<file path="config.mk">
export PLATFORM = asap7
export DESIGN_NAME = apb_req_master
export DESIGN_NICKNAME = d
export VERILOG_FILES = /design/src/rtl/apb_req_master.sv
export SDC_FILE = /design/constraint.sdc
export NUM_CORES = 1
export LEC_CHECK = 0
export ABC_CLOCK_PERIOD_IN_PS = 180
export BUFFER_PORTS_ARGS = -buffer_cell BUFx3_ASAP7_75t_R
export CORE_AREA = 1 1 13 13.2
export CORNER = BC
export DETAILED_ROUTE_END_ITERATION = 8
export DIE_AREA = 0 0 14 14.2
export PLACE_DENSITY = 0.93
export SLEW_MARGIN = 20
export SYNTH_ARGS = -nofsm -noshare
export SYNTH_HDL_FRONTEND = slang
export SYNTH_SLANG_ARGS = --single-unit
</file>
<file path="constraint.sdc">
# times in ps, capacitances in fF
create_clock -name pclk_i -period 180 [get_ports pclk_i]
set_input_delay 0 -clock pclk_i [delete_from_list [all_inputs] [get_ports pclk_i]]
set_output_delay 0 -clock pclk_i [all_outputs]
set_load 3 [all_outputs]
</file>
<file path="src/rtl/apb_req_master.sv">
// APB4 initiator: converts a valid/ready request/response stream into single APB transfers.
// Optional ACCESS-phase timeout is enabled by defining APB_REQ_MASTER_TIMEOUT_EN.
module apb_req_master #(
  parameter int ADDR_W         = 32,
  parameter int DATA_W         = 32,
  parameter int TIMEOUT_CYCLES = 256
) (
  input  logic                  pclk_i,
  input  logic                  preset_ni,
  input  logic                  req_valid_i,
  output logic                  req_ready_o,
  input  logic                  req_write_i,
  input  logic [ADDR_W-1:0]     req_addr_i,
  input  logic [DATA_W-1:0]     req_wdata_i,
  input  logic [DATA_W/8-1:0]   req_strb_i,
  output logic                  rsp_valid_o,
  input  logic                  rsp_ready_i,
  output logic [DATA_W-1:0]     rsp_rdata_o,
  output logic                  rsp_slverr_o,
  output logic                  rsp_timeout_o,
  output logic [ADDR_W-1:0]     paddr_o,
  output logic [DATA_W-1:0]     pwdata_o,
  output logic                  pwrite_o,
  output logic                  psel_o,
  output logic                  penable_o,
  output logic [DATA_W/8-1:0]   pstrb_o,
  input  logic [DATA_W-1:0]     prdata_i,
  input  logic                  pready_i,
  input  logic                  pslverr_i
);

  localparam int STRB_W = DATA_W / 8;

  typedef enum logic [1:0] {
    ST_IDLE   = 2'd0,
    ST_SETUP  = 2'd1,
    ST_ACCESS = 2'd2,
    ST_RESP   = 2'd3
  } state_t;

  state_t              state_r;
  state_t              state_nxt_s;
  logic                timeout_hit_s;
  logic [ADDR_W-1:0]   paddr_r;
  logic [DATA_W-1:0]   pwdata_r;
  logic [STRB_W-1:0]   pstrb_r;
  logic                pwrite_r;
  logic                psel_r;
  logic                penable_r;
  logic                rsp_valid_r;
  logic [DATA_W-1:0]   rsp_rdata_r;
  logic                rsp_slverr_r;

  // Reject parameter sets that cannot form whole byte lanes or a usable timeout.
  if (((DATA_W % 8) != 0) || (TIMEOUT_CYCLES < 1)) begin : g_param_check
    $error("apb_req_master: DATA_W must be a multiple of 8 and TIMEOUT_CYCLES >= 1");
  end

`ifdef APB_REQ_MASTER_TIMEOUT_EN
  localparam int CNT_W = $clog2(TIMEOUT_CYCLES) + 1;

  logic [CNT_W-1:0] wait_cnt_r;
  logic             rsp_timeout_r;

  // Limit reached on the last tolerated idle ACCESS cycle; pready in that cycle wins.
  assign timeout_hit_s = (state_r == ST_ACCESS) && !pready_i &&
                         (wait_cnt_r == CNT_W'(TIMEOUT_CYCLES - 1));

  // Count consecutive ACCESS cycles without pready, cleared while in SETUP.
  always_ff @(posedge pclk_i or negedge preset_ni) begin
    if (!preset_ni) begin
      wait_cnt_r <= '0;
    end else if (state_r == ST_SETUP) begin
      wait_cnt_r <= '0;
    end else if ((state_r == ST_ACCESS) && !pready_i) begin
      wait_cnt_r <= wait_cnt_r + CNT_W'(1);
    end
  end

  // Timeout flag of the response, set only when the counter ends the transfer.
  always_ff @(posedge pclk_i or negedge preset_ni) begin
    if (!preset_ni) begin
      rsp_timeout_r <= 1'b0;
    end else if ((state_r == ST_ACCESS) && pready_i) begin
      rsp_timeout_r <= 1'b0;
    end else if (timeout_hit_s) begin
      rsp_timeout_r <= 1'b1;
    end
  end

  assign rsp_timeout_o = rsp_timeout_r;
`else
  assign timeout_hit_s = 1'b0;
  assign rsp_timeout_o = 1'b0;
`endif

  // FSM state register.
  always_ff @(posedge pclk_i or negedge preset_ni) begin
    if (!preset_ni) begin
      state_r <= ST_IDLE;
    end else begin
      state_r <= state_nxt_s;
    end
  end

  // FSM next-state decode.
  always_comb begin
    state_nxt_s = state_r;
    case (state_r)
      ST_IDLE: begin
        if (req_valid_i) begin
          state_nxt_s = ST_SETUP;
        end else begin
          state_nxt_s = ST_IDLE;
        end
      end
      ST_SETUP: begin
        state_nxt_s = ST_ACCESS;
      end
      ST_ACCESS: begin
        if (pready_i || timeout_hit_s) begin
          state_nxt_s = ST_RESP;
        end else begin
          state_nxt_s = ST_ACCESS;
        end
      end
      ST_RESP: begin
        if (rsp_ready_i) begin
          state_nxt_s = ST_IDLE;
        end else begin
          state_nxt_s = ST_RESP;
        end
      end
      default: begin
        state_nxt_s = ST_IDLE;
      end
    endcase
  end

  // Latch the request on handshake; reads drive zero data and strobes.
  always_ff @(posedge pclk_i or negedge preset_ni) begin
    if (!preset_ni) begin
      paddr_r  <= '0;
      pwdata_r <= '0;
      pstrb_r  <= '0;
      pwrite_r <= 1'b0;
    end else if ((state_r == ST_IDLE) && req_valid_i) begin
      paddr_r  <= req_addr_i;
      pwrite_r <= req_write_i;
      pwdata_r <= req_write_i ? req_wdata_i : '0;
      pstrb_r  <= req_write_i ? req_strb_i : '0;
    end
  end

  // Phase strobes registered from the next state so they align with SETUP/ACCESS/RESP.
  always_ff @(posedge pclk_i or negedge preset_ni) begin
    if (!preset_ni) begin
      psel_r      <= 1'b0;
      penable_r   <= 1'b0;
      rsp_valid_r <= 1'b0;
    end else begin
      psel_r      <= (state_nxt_s == ST_SETUP) || (state_nxt_s == ST_ACCESS);
      penable_r   <= (state_nxt_s == ST_ACCESS);
      rsp_valid_r <= (state_nxt_s == ST_RESP);
    end
  end

  // Capture the completer response, or synthesize an error response on timeout.
  always_ff @(posedge pclk_i or negedge preset_ni) begin
    if (!preset_ni) begin
      rsp_rdata_r  <= '0;
      rsp_slverr_r <= 1'b0;
    end else if ((state_r == ST_ACCESS) && pready_i) begin
      rsp_rdata_r  <= pwrite_r ? '0 : prdata_i;
      rsp_slverr_r <= pslverr_i;
    end else if (timeout_hit_s) begin
      rsp_rdata_r  <= '0;
      rsp_slverr_r <= 1'b1;
    end
  end

  assign req_ready_o  = (state_r == ST_IDLE);
  assign paddr_o      = paddr_r;
  assign pwdata_o     = pwdata_r;
  assign pstrb_o      = pstrb_r;
  assign pwrite_o     = pwrite_r;
  assign psel_o       = psel_r;
  assign penable_o    = penable_r;
  assign rsp_valid_o  = rsp_valid_r;
  assign rsp_rdata_o  = rsp_rdata_r;
  assign rsp_slverr_o = rsp_slverr_r;

endmodule
</file>
* Word-level counts from Yosys, hierarchy flattened
Cells that the tools add are included.
** Cells by class
- Mux-type cells :: 9
- Reduce and logical (&&, ||, !) cells :: 4
- Equality and inequality tests :: 6
** Operators with widths (number)
- 2-to-1 mux 32 bit :: 3
- equality test 2 bit (second input constant) :: 4
- one-hot mux 2 bit (4 select lines) :: 1
- equality test 2 x 1 -> 1 bit (second input constant) :: 2
- 2-to-1 mux 4 bit :: 1
- 2-to-1 mux 1 bit :: 3
- logical AND 1 bit :: 2
- zero test 2 bit :: 1
- 2-to-1 mux 2 bit :: 1
- logical OR 1 bit :: 1
** Storage, ports and cells
- Register bits :: 107
- Input port bits :: 107
- Output and inout port bits :: 107

* Depth between registers and ports, before layout
Gate-level depths: netlist of the first run.
- Depth after elaboration :: 4
- Gate-level depth with buffers :: 6
- Mapped depth without buffers :: 3

* Least setup slack after synthesis of the first run
OpenSTA, ideal clock, no wires.
- Kind :: register -> register
- From :: register state_r[1]
- To :: register pwdata_r[10] (netlist: pwdata_o[10])
- Data arrival time :: 140.2 ps
- Path slack :: 25.2 ps
- Period minus slack after synthesis :: 154.8 ps
- Stages on the path, launching flop included :: 6
- Setup time :: 14.7 ps
- Cells stage by stage :: DFFASRHQNx1 > AND3x1 > BUFx6f > BUFx6f > AND3x1 > AO21x2
** Between the ends
- Word-level cells in the longest chain between the ends :: 2
** RTL lines
- start, declared :: RTL line 41 : state_t state_r;
- start signal, assigned :: RTL line 102 : state_r <= state_nxt_s;
- zero test 2 bit :: RTL line 147 : end else if ((state_r == ST_IDLE) && req_valid_i) begin
- logical AND 1 bit :: RTL line 147
- end signal, assigned :: RTL line 150 : pwdata_r <= req_write_i ? req_wdata_i : '0;
- end, declared :: RTL line 45 : logic [DATA_W-1:0] pwdata_r;
Every way passes these cells.
A chain may end at the register's enable or synchronous reset.

* Worst setup path after layout of the first run
- From :: register state_r[1]
- To :: register pwdata_r[1] (netlist: pwdata_o[1])
Same word-level chain as after synthesis.

==> run_results.csv, run 1 <==
group,metric,value,unit
hold_path,holdCritPathClass,"input port to flop",
finish,mostFrequentLayoutCell,"BUFx2",
worst_setup_path,end_kind,"flop",
pwr,p_clk_frac,0.105,
pwr,p_int,3.11,mW
floorplanning,die_w,14,µm
routing,wl_m4,446,µm
floorplanning,core,142,µm²
floorplanning,initial_core_util,0.509,
grt,grt_pass1_vias,6500,
clock_network,clk_path_buf_depth,2,
timing,layout_setup_ws,-1.31,ps
clock_network,htree_num_levels,3,
grt,grt_max_degree,40,
timing,clock.fmax,5.52,GHz
yosys,syn_area_per_cell,0.144,µm²
pwr,p_leak,64.1,nW
grt,grtUsagem4,0.0670,
grt,use_m3,0.284,
clock_network,cts_root_buffer,"BUFx4",
pwr,vdd_ir_drop_max,10.4,mV
yosys,async_reset_ff_frac,1.00,
routing,m3WireLength,1290,µm
clock_network,cts_buffers,9,
placed_design,dp_cells,892,
run,cap_viol_max_count,0,
worst_setup_path,cp_max_fo,31,
yosys,ys_seq_area_frac,0.562,
worst_setup_path,crit_path_start_kind,"flop",
finish,n_antenna_cell,0,
pwr,sw_frac_of_total,0.375,
clock_network,clkTransAtPathRegs,24,ps
yosys,ys_seq_elements,107,
finish,layout_common_cells,"BUFx2, BUFx3, INVx1, DFFASRHQNx1, TIEHIx1",
grt,grt_use_m2,0.286,
routing,postRouteAntennaNets,0,
pwr,power_frac_seq,0.329,
clock_network,cts.sinks,107,
worst_setup_path,crit_arrival,219,ps
yosys,yosysUniqueCellTypes,22,
grt,grt_pass1_wl,3420,µm
grt,grt.busiest_layer,"M2",
timing,slew_violations,0,
routing,dr.pass1.iters,4,
hold_path,worstHoldStart,"pready_i",
worst_setup_path,required,218,ps
routing,initialDrtViolationCount,199,
routing,routed_wl,2570,µm
pwr,powerDensity,42100,nW/µm²
finish,syn2layout_area_growth,63.3,%
finish,fin_cells,1173,
worst_setup_path,crit_start,"state_r[1]$_DFF_PN0_",
pwr,p_comb_frac,0.566,
floorplanning,dieArea,199,µm²
clock_network,insertion_delay,51,ps
worst_setup_path,criticalPathCategory,"flop to flop",
pwr,total_power,4.97,mW
finish,drive_gt1_frac,0.612,
timing,max_slew_margin,0.581,
routing,wl_m2,685,µm
routing,viasPerCell,6.39,
grt,grt_overflow,0,
finish,postLayoutCellArea,118,µm²
timing,setup_viol_count_final,5,
routing,drc,0,
yosys,dominantRegCellSynth,"DFFASRHQNx1",
yosys,syn_inst,500,
outcome,status,"complete, but fails checks",
timing,finalClockSkew,4.74,ps
placed_design,portBuffers,212,
outcome,violations,"negative setup slack",
worst_setup_path,r2r_start,"state_r[1]$_DFF_PN0_",
floorplanning,ios,214,
floorplanning,die_height,14.2,µm
timing,period_needed,181,ps
routing,post_drt_wl_per_cell,2.19,µm
routing,vias,7494,
timing,worst_slew_pin_slew,134,ps
placed_design,place_congestion,0.573,
timing,fin_crit_sh,1.01,
pwr,power_switching,1.86,mW
placed_design,postPlaceCellArea,96.7,µm²
finish,fill_cells,458,
clock_network,cts_tree,"built",
floorplanning,rows,44,
yosys,synth_area,72.2,µm²
placed_design,hpwl,1300,µm
finish,finalNetCount,1188,
timing,hold_violations,0,
yosys,yosysWarnings,1,
grt,grt_usage,0.139,
stage by stage:
| step | setup WS (ps) | hold slack [ps] | utilization | TNS [ps] |
|---|---|---|---|---|
| after floorplan | 25.2 | -16.9 | - | 0 |
| after global placement | 17.1 | 15.8 | 0.682 | 0 |
| after detailed placement | 15.7 | 15.8 | 0.682 | 0 |
| after CTS | 4.86 | -28.4 | 0.788 | 0 |
| after global routing | -1.36 | -0.0442 | 0.832 | -2.04 |
| final | -1.31 | 0.737 | 0.832 | -3.82 |
power by group through the flow:
stage	registers, mW	clock network, mW	logic, mW
floorplan	1.63	0	1.69
global placement	1.63	0	2.53
detailed placement	1.64	0	2.54
CTS	1.62	0.507	2.66
global route	1.65	0.541	2.89
finish	1.63	0.522	2.81
cell usage after synthesis (all sizes together), types with 2 or more instances:
master	count	area, µm²
DFFASRHQN	107	40.6
INV	107	4.68
AO21	68	6.62
AND2	65	5.69
AND3	38	3.32
BUF	34	3.43
OA21	34	3.47
OR3	34	2.97
OR2	3	0.262
NAND2	2	0.233
NOR2	2	0.233
OAI21	2	0.233
registers in the layout, indices dropped and copies added (netlist names), 2 cells and up:
signal	cells
pstrb_o	4
pwdata_o	32
rsp_rdata_o	32
state_r	2
paddr_o	32
final cells by class:
class | instances | area [µm²] | area share
clock buffers | 12 | 1.50 | 0.0127
clock inverters | 3 | 0.248 | 0.00210
inverters | 107 | 4.68 | 0.0397
multi-input cells | 250 | 23.4 | 0.199
flip-flops and latches | 107 | 40.6 | 0.344
well taps | 88 | 2.57 | 0.0218
tie cells | 108 | 4.72 | 0.0401
repair buffers | 498 | 40.2 | 0.341
worst max-delay path, stage by stage, from the launching register on:
cell,delay (ps)
DFFASRHQNx1,51
AND3x1,31
BUFx6f,22
AND3x1,24
BUFx2,14
AO21x2,12
final timing paths:
path	end	slack [ps]	cells past startpoint
min in group asynchronous	rsp_rdata_o[20]$_DFFE_PN0P_	13	5
max in group asynchronous	paddr_o[2]$_DFFE_PN0P_	132	5
worst max register to register	pwdata_o[1]$_DFFE_PN0P_	-1	5
worst max-delay path	pwdata_o[1]$_DFFE_PN0P_	-1	5
worst min-delay path	rsp_rdata_o[24]$_DFFE_PN0P_	0.7	5
worst min register to register	rsp_rdata_o[14]$_DFFE_PN0P_	49	2
metal layers:
metal  vias to the layer above  share of wire
M7                           -              0
M6                           0        0.00078
M5                           4          0.058
M4                         163           0.17
M3                         933           0.50
M2                        3804           0.27
M1                        2590              -
logic make-up after synthesis:
family | share of synthesized area
flip-flops | 0.562
AND/OR/NAND/NOR | 0.180
other | 0.00121
buffers and inverters | 0.112
AO/OA/AOI/OAI | 0.145
repair_timing:
action | in CTS | in global routing
setup endpoints to repair | 0 | 5
hold endpoints to repair | 143 | 47
hold buffers | 182 | 83
gates resized for setup | 0 | 1
setup buffers | 0 | 1
(Power assumes the default switching activity.)
==> inputs of run 2 (changes only) <==
--- a/config.mk
+++ b/config.mk
@@ -11,7 +11,7 @@
 export CORNER = BC
 export DETAILED_ROUTE_END_ITERATION = 8
 export DIE_AREA = 0 0 14 14.2
-export PLACE_DENSITY = 0.93
+export PLACE_DENSITY = 0.91
 export SLEW_MARGIN = 20
 export SYNTH_ARGS = -nofsm -noshare
 export SYNTH_HDL_FRONTEND = slang
==> run 2 against run 1 <==
Cell count is 0.26% lower. Non-clock buffer count fell by 3. Register-to-register slack better by 7 ps. Combinational power barely moved. Clock power is essentially flat. Critical path depth stayed put. Via count is 1.0% lower. Worst setup slack improved by 6.6 ps. The run now ends clean. Utilization down 0.22 points. Critical endpoint is now paddr_o[26]$_DFFE_PN0P_.
==> run_results.csv, run 2 (same netlist as run 1, synthesis figures left out) <==
group,metric,value,unit
timing,setup_viol_count_final,0,
clock_network,postCtsSetupBuffers,0,
floorplanning,ios,214,
clock_network,cts_tree,"built",
floorplanning,core,142,µm²
timing,tns,0,ps
placed_design,portBuffers,212,
pwr,p_leak,63.9,nW
run,cap_viol_max_count,0,
finish,n_antenna_cell,0,
pwr,p_comb_frac,0.564,
grt,grt_pass1_vias,6440,
finish,syn2layout_area_growth,62.9,%
grt,grtUsagem4,0.0597,
routing,routed_wl,2530,µm
clock_network,cts_buffers,9,
pwr,p_int,3.09,mW
clock_network,clkTransAtPathRegs,22,ps
finish,mostFrequentLayoutCell,"BUFx2",
grt,grt_overflow,0,
floorplanning,die_w,14,µm
routing,postRouteAntennaNets,0,
hold_path,holdCritPathClass,"input port to flop",
worst_setup_path,required,217,ps
pwr,power_switching,1.86,mW
routing,vias,7419,
timing,hold_violations,0,
clock_network,clk_path_buf_depth,2,
clock_network,htree_num_levels,3,
timing,max_slew_margin,0.599,
grt,grt.busiest_layer,"M2",
pwr,sw_frac_of_total,0.376,
floorplanning,die_height,14.2,µm
worst_setup_path,criticalPathCategory,"flop to flop",
pwr,p_clk_frac,0.105,
clock_network,cts_root_buffer,"BUFx4",
timing,fin_crit_sh,0.971,
finish,finalNetCount,1185,
finish,drive_gt1_frac,0.611,
timing,finalClockSkew,3.40,ps
timing,period_needed,175,ps
finish,fill_cells,523,
pwr,power_frac_seq,0.331,
pwr,powerDensity,42100,nW/µm²
finish,layout_common_cells,"BUFx2, BUFx3, INVx1, DFFASRHQNx1, TIEHIx1",
grt,grt_use_m2,0.300,
routing,post_drt_wl_per_cell,2.16,µm
timing,worst_slew_pin_slew,128,ps
outcome,status,"finished clean",
timing,rsz0062_at_grt,"no",
clock_network,insertion_delay,50,ps
clock_network,cts.sinks,107,
floorplanning,initial_core_util,0.509,
grt,grt_pass1_wl,3380,µm
timing,slew_violations,0,
routing,initialDrtViolationCount,220,
routing,dr.pass1.iters,4,
routing,drc,0,
grt,grt_max_degree,41,
worst_setup_path,cp_max_fo,20,
grt,grt_usage,0.138,
pwr,vdd_ir_drop_max,10.7,mV
floorplanning,dieArea,199,µm²
routing,viasPerCell,6.34,
floorplanning,rows,44,
placed_design,hpwl,1270,µm
placed_design,place_congestion,0.562,
pwr,total_power,4.95,mW
clock_network,cts-resized-gates,0,
worst_setup_path,end_kind,"flop",
grt,use_m3,0.275,
worst_setup_path,crit_arrival,212,ps
timing,clock.fmax,5.72,GHz
worst_setup_path,crit_path_start_kind,"flop",
run 2: changes by cell type in the layout (fill, tap and decap cells not counted), sizes merged:
cell  previous run  this run
BUF            510       507
run 2: layout make-up:
class	instances	area, µm²	share of cell area
clock buffers	12	1.50	0.0128
clock inverters	3	0.248	0.00211
well taps	88	2.57	0.0218
multi-input cells	250	23.4	0.199
tie cells	108	4.72	0.0402
inverters	107	4.68	0.0398
repair buffers	495	39.9	0.339
flip-flops and latches	107	40.6	0.345
run 2: worst max-delay path: stages (launching register included):
cell	delay, ps
DFFASRHQNx1	48
AND3x1	32
BUFx3	29
AND2x2	21
BUFx2	14
AO21x1	13
run 2: power by group through the flow:
stage,registers (mW),logic (mW),clock network (mW)
3_5_place_dp,1.64,2.55,0
3_3_place_gp,1.63,2.53,0
4_1_cts,1.61,2.66,0.511
5_1_grt,1.65,2.88,0.537
6_report,1.64,2.79,0.519
2_1_floorplan,1.63,1.69,0
run 2: per-layer routing:
| layer | vias to the layer above | wire [µm] | part of all wire |
|---|---|---|---|
| M4 | 132 | 441 | 0.17 |
| M5 | 2 | 115 | 0.045 |
| M1 | 2584 | - | - |
| M2 | 3826 | 711 | 0.28 |
| M7 | - | 0 | 0 |
| M6 | 0 | 0 | 0 |
| M3 | 875 | 1260 | 0.50 |
run 2: path summary, 6_finish.rpt:
kind,cells past startpoint,end,start,slack [ps]
min in group asynchronous,6,pwdata_o[31]$_DFFE_PN0P_,preset_ni,7
hold / removal,5,rsp_rdata_o[24]$_DFFE_PN0P_,prdata_i[24],1
hold reg to reg,2,paddr_o[23]$_DFFE_PN0P_,paddr_o[23]$_DFFE_PN0P_,50
setup / recovery,5,paddr_o[26]$_DFFE_PN0P_,state_r[1]$_DFF_PN0_,5
setup reg to reg,5,paddr_o[26]$_DFFE_PN0P_,state_r[1]$_DFF_PN0_,5
max in group asynchronous,6,pwdata_o[23]$_DFFE_PN0P_,preset_ni,120
run 2: what timing repair did:
item,CTS,global route
hold endpoints to repair,152,47
hold buffers,183,81
endpoints found under the setup margin,1,0
run 2: per-stage QoR:
stage	utilization	setup slack [ps]	hold slack, ps	std cells	area [µm²]
floorplan	-	25.2	-16.9	606	76.8
global placement	0.682	24.8	16.6	892	96.7
detailed placement	0.682	23.2	17.6	892	96.7
CTS	0.788	7.06	-29.0	1089	112
global route	0.829	0.840	0.174	1170	118
finish	0.829	5.27	1.33	1170	118
==> inputs of run 3 (changes only) <==
--- a/config.mk
+++ b/config.mk
@@ -7,12 +7,14 @@
 export LEC_CHECK = 0
 export ABC_CLOCK_PERIOD_IN_PS = 180
 export BUFFER_PORTS_ARGS = -buffer_cell BUFx3_ASAP7_75t_R
-export CORE_AREA = 1 1 13 13.2
+export CELL_PAD_IN_SITES_DETAIL_PLACEMENT = 1
+export CELL_PAD_IN_SITES_GLOBAL_PLACEMENT = 1
+export CORE_AREA = 1 1 14.8 15
 export CORNER = BC
 export DETAILED_ROUTE_END_ITERATION = 8
-export DIE_AREA = 0 0 14 14.2
-export PLACE_DENSITY = 0.91
-export SLEW_MARGIN = 20
+export DIE_AREA = 0 0 15.8 16
+export PLACE_DENSITY = 0.89
+export SLEW_MARGIN = 10
 export SYNTH_ARGS = -nofsm -noshare
 export SYNTH_HDL_FRONTEND = slang
 export SYNTH_SLANG_ARGS = --single-unit
==> run 3 against run 2 <==
Clock power grew 4%. Utilization shrank 20 points. Design area grew 2.2%. Worst hold slack gained 0.49 ps. Critical endpoint is now pwdata_o[12]$_DFFE_PN0P_.
==> run_results.csv, run 3 (same netlist as run 1, synthesis figures left out) <==
group,metric,value,unit
outcome,status,"finished clean",
routing,drc,0,
grt,grt_overflow,0,
finish,fin_cells,1211,
hold_path,holdCritPathClass,"input port to flop",
worst_setup_path,cp_max_fo,22,
worst_setup_path,required,218,ps
worst_setup_path,rrSetupSlack,7,ps
clock_network,cts_root_buffer,"BUFx4",
finish,finalNetCount,1211,
timing,rsz0062_at_grt,"no",
finish,n_antenna_cell,0,
worst_setup_path,crit_arrival,211,ps
floorplanning,core,190,µm²
placed_design,place_congestion,0.568,
clock_network,clkTransAtPathRegs,24,ps
timing,slew_violations,0,
routing,routed_wl,2850,µm
routing,post_drt_wl_per_cell,2.36,µm
grt,grt_usage,0.115,
timing,max_slew_margin,0.585,
timing,hold_violations,0,
clock_network,insertion_delay,50,ps
worst_setup_path,criticalPathCategory,"flop to flop",
timing,holdWs,1.82,ps
routing,dr.pass1.iters,4,
timing,worst_slew_pin_slew,133,ps
pwr,p_leak,65.2,nW
floorplanning,dieArea,253,µm²
routing,vias,7396,
run,cap_viol_max_count,0,
pwr,vdd_ir_drop_max,10.1,mV
worst_setup_path,reg2reg_depth,5,
routing,wl_m2,903,µm
hold_path,whs_endpoint,"rsp_rdata_o[4]$_DFFE_PN0P_",
finish,syn2layout_area_growth,66.4,%
placed_design,hpwl,1420,µm
grt,grt_pass1_vias,6713,
grt,grt_pass1_wl,3670,µm
routing,postRouteAntennaNets,0,
timing,finalClockSkew,4.17,ps
routing,wl_m4,346,µm
floorplanning,die_w,15.8,µm
clock_network,cts_buffers,9,
finish,multi_input_area,23.4,µm²
timing,fin_crit_sh,0.964,
finish,layout_common_cells,"BUFx2, BUFx3, INVx1, DFFASRHQNx1, TIEHIx1",
floorplanning,ios,214,
clock_network,cts.sinks,107,
finish,mostFrequentLayoutCell,"BUFx2",
worst_setup_path,crit_path_start_kind,"flop",
finish,ff_latch_area,40.6,µm²
timing,period_needed,173,ps
timing,setup_viol_count_final,0,
worst_setup_path,worst_r2r_endpoint,"pwdata_o[12]$_DFFE_PN0P_",
worst_setup_path,end_kind,"flop",
pwr,powerDensity,41700,nW/µm²
placed_design,pre_cts_ws,17.8,ps
placed_design,dp_cells,906,
timing,layout_setup_ws,6.54,ps
hold_path,holdPathStages,5,
floorplanning,initial_core_util,0.381,
routing,initialDrtViolationCount,140,
clock_network,cts_tree,"built",
grt,grt_max_degree,38,
clock_network,clk_path_buf_depth,2,
finish,fill_cells,1557,
routing,viasPerCell,6.11,
floorplanning,die_height,16,µm
placed_design,portBuffers,212,
timing,clock.fmax,5.77,GHz
finish,drive_gt1_frac,0.620,
hold_path,worstHoldStart,"prdata_i[4]",
timing,tns,0,ps
floorplanning,rows,51,
routing,m3WireLength,1510,µm
clock_network,htree_num_levels,3,
worst_setup_path,r2r_start,"state_r[1]$_DFF_PN0_",
clock_network,cts-resized-gates,0,
## run 3: worst max-delay path by stage
stage / from / endpoint / slack [ps] / depth (start not counted)
final: state_r[1]$_DFF_PN0_ / pwdata_o[12]$_DFFE_PN0P_ / 7 / 5
after global placement: state_r[0]$_DFF_PN0_ / pwdata_o[6]$_DFFE_PN0P_ / 20 / 4
after global routing: state_r[1]$_DFF_PN0_ / pwdata_o[12]$_DFFE_PN0P_ / 1 / 5
after detailed placement: state_r[0]$_DFF_PN0_ / pwdata_o[12]$_DFFE_PN0P_ / 18 / 4
after CTS: state_r[0]$_DFF_PN0_ / pwdata_o[10]$_DFFE_PN0P_ / 3 / 5
after floorplan: state_r[1]$_DFF_PN0_ / pwdata_o[10]$_DFFE_PN0P_ / 25 / 5
## run 3: repair_timing
item,CTS,global route
setup endpoints to repair,0,14
setup buffers,0,1
hold buffers,186,102
hold endpoints to repair,159,50
## run 3: critical path: stages (launching register included)
cell	delay [ps]
DFFASRHQNx1	49
AND3x1	28
BUFx3	30
AND3x1	22
AO21x2	13
BUFx2	13
## run 3: cell type report
cell class                      instances  share of cell area
Inverter                              107              0.0389
Timing Repair Buffer                  521               0.349
Clock inverter                          4             0.00303
Tie cell                              108              0.0393
Clock buffer                           12              0.0121
Multi-Input combinational cell        250               0.195
Tap cell                              102              0.0248
Sequential cell                       107               0.338
## run 3: per-stage QoR
stage	instance area, µm²	util	total power, mW
final	120	0.634	5.02
after global routing	120	0.634	5.15
after CTS	113	0.594	4.85
after detailed placement	97.3	0.513	4.22
after global placement	97.3	0.513	4.19
after floorplan	76.8	-	3.32
## run 3: layer usage
metal | share of wire | global-route usage | vias up
M7 | 0 | 0 | -
M6 | 0 | 0 | 0
M5 | 0.032 | 0.0348 | 0
M4 | 0.12 | 0.0600 | 114
M3 | 0.53 | 0.240 | 612
M2 | 0.32 | 0.230 | 4033
M1 | - | - | 2637
## run 3: where the power goes
part / switching (mW) / internal [mW] / total (mW)
registers: 0.155 / 1.48 / 1.63
logic: 1.42 / 1.43 / 2.85
clock network: 0.320 / 0.218 / 0.539
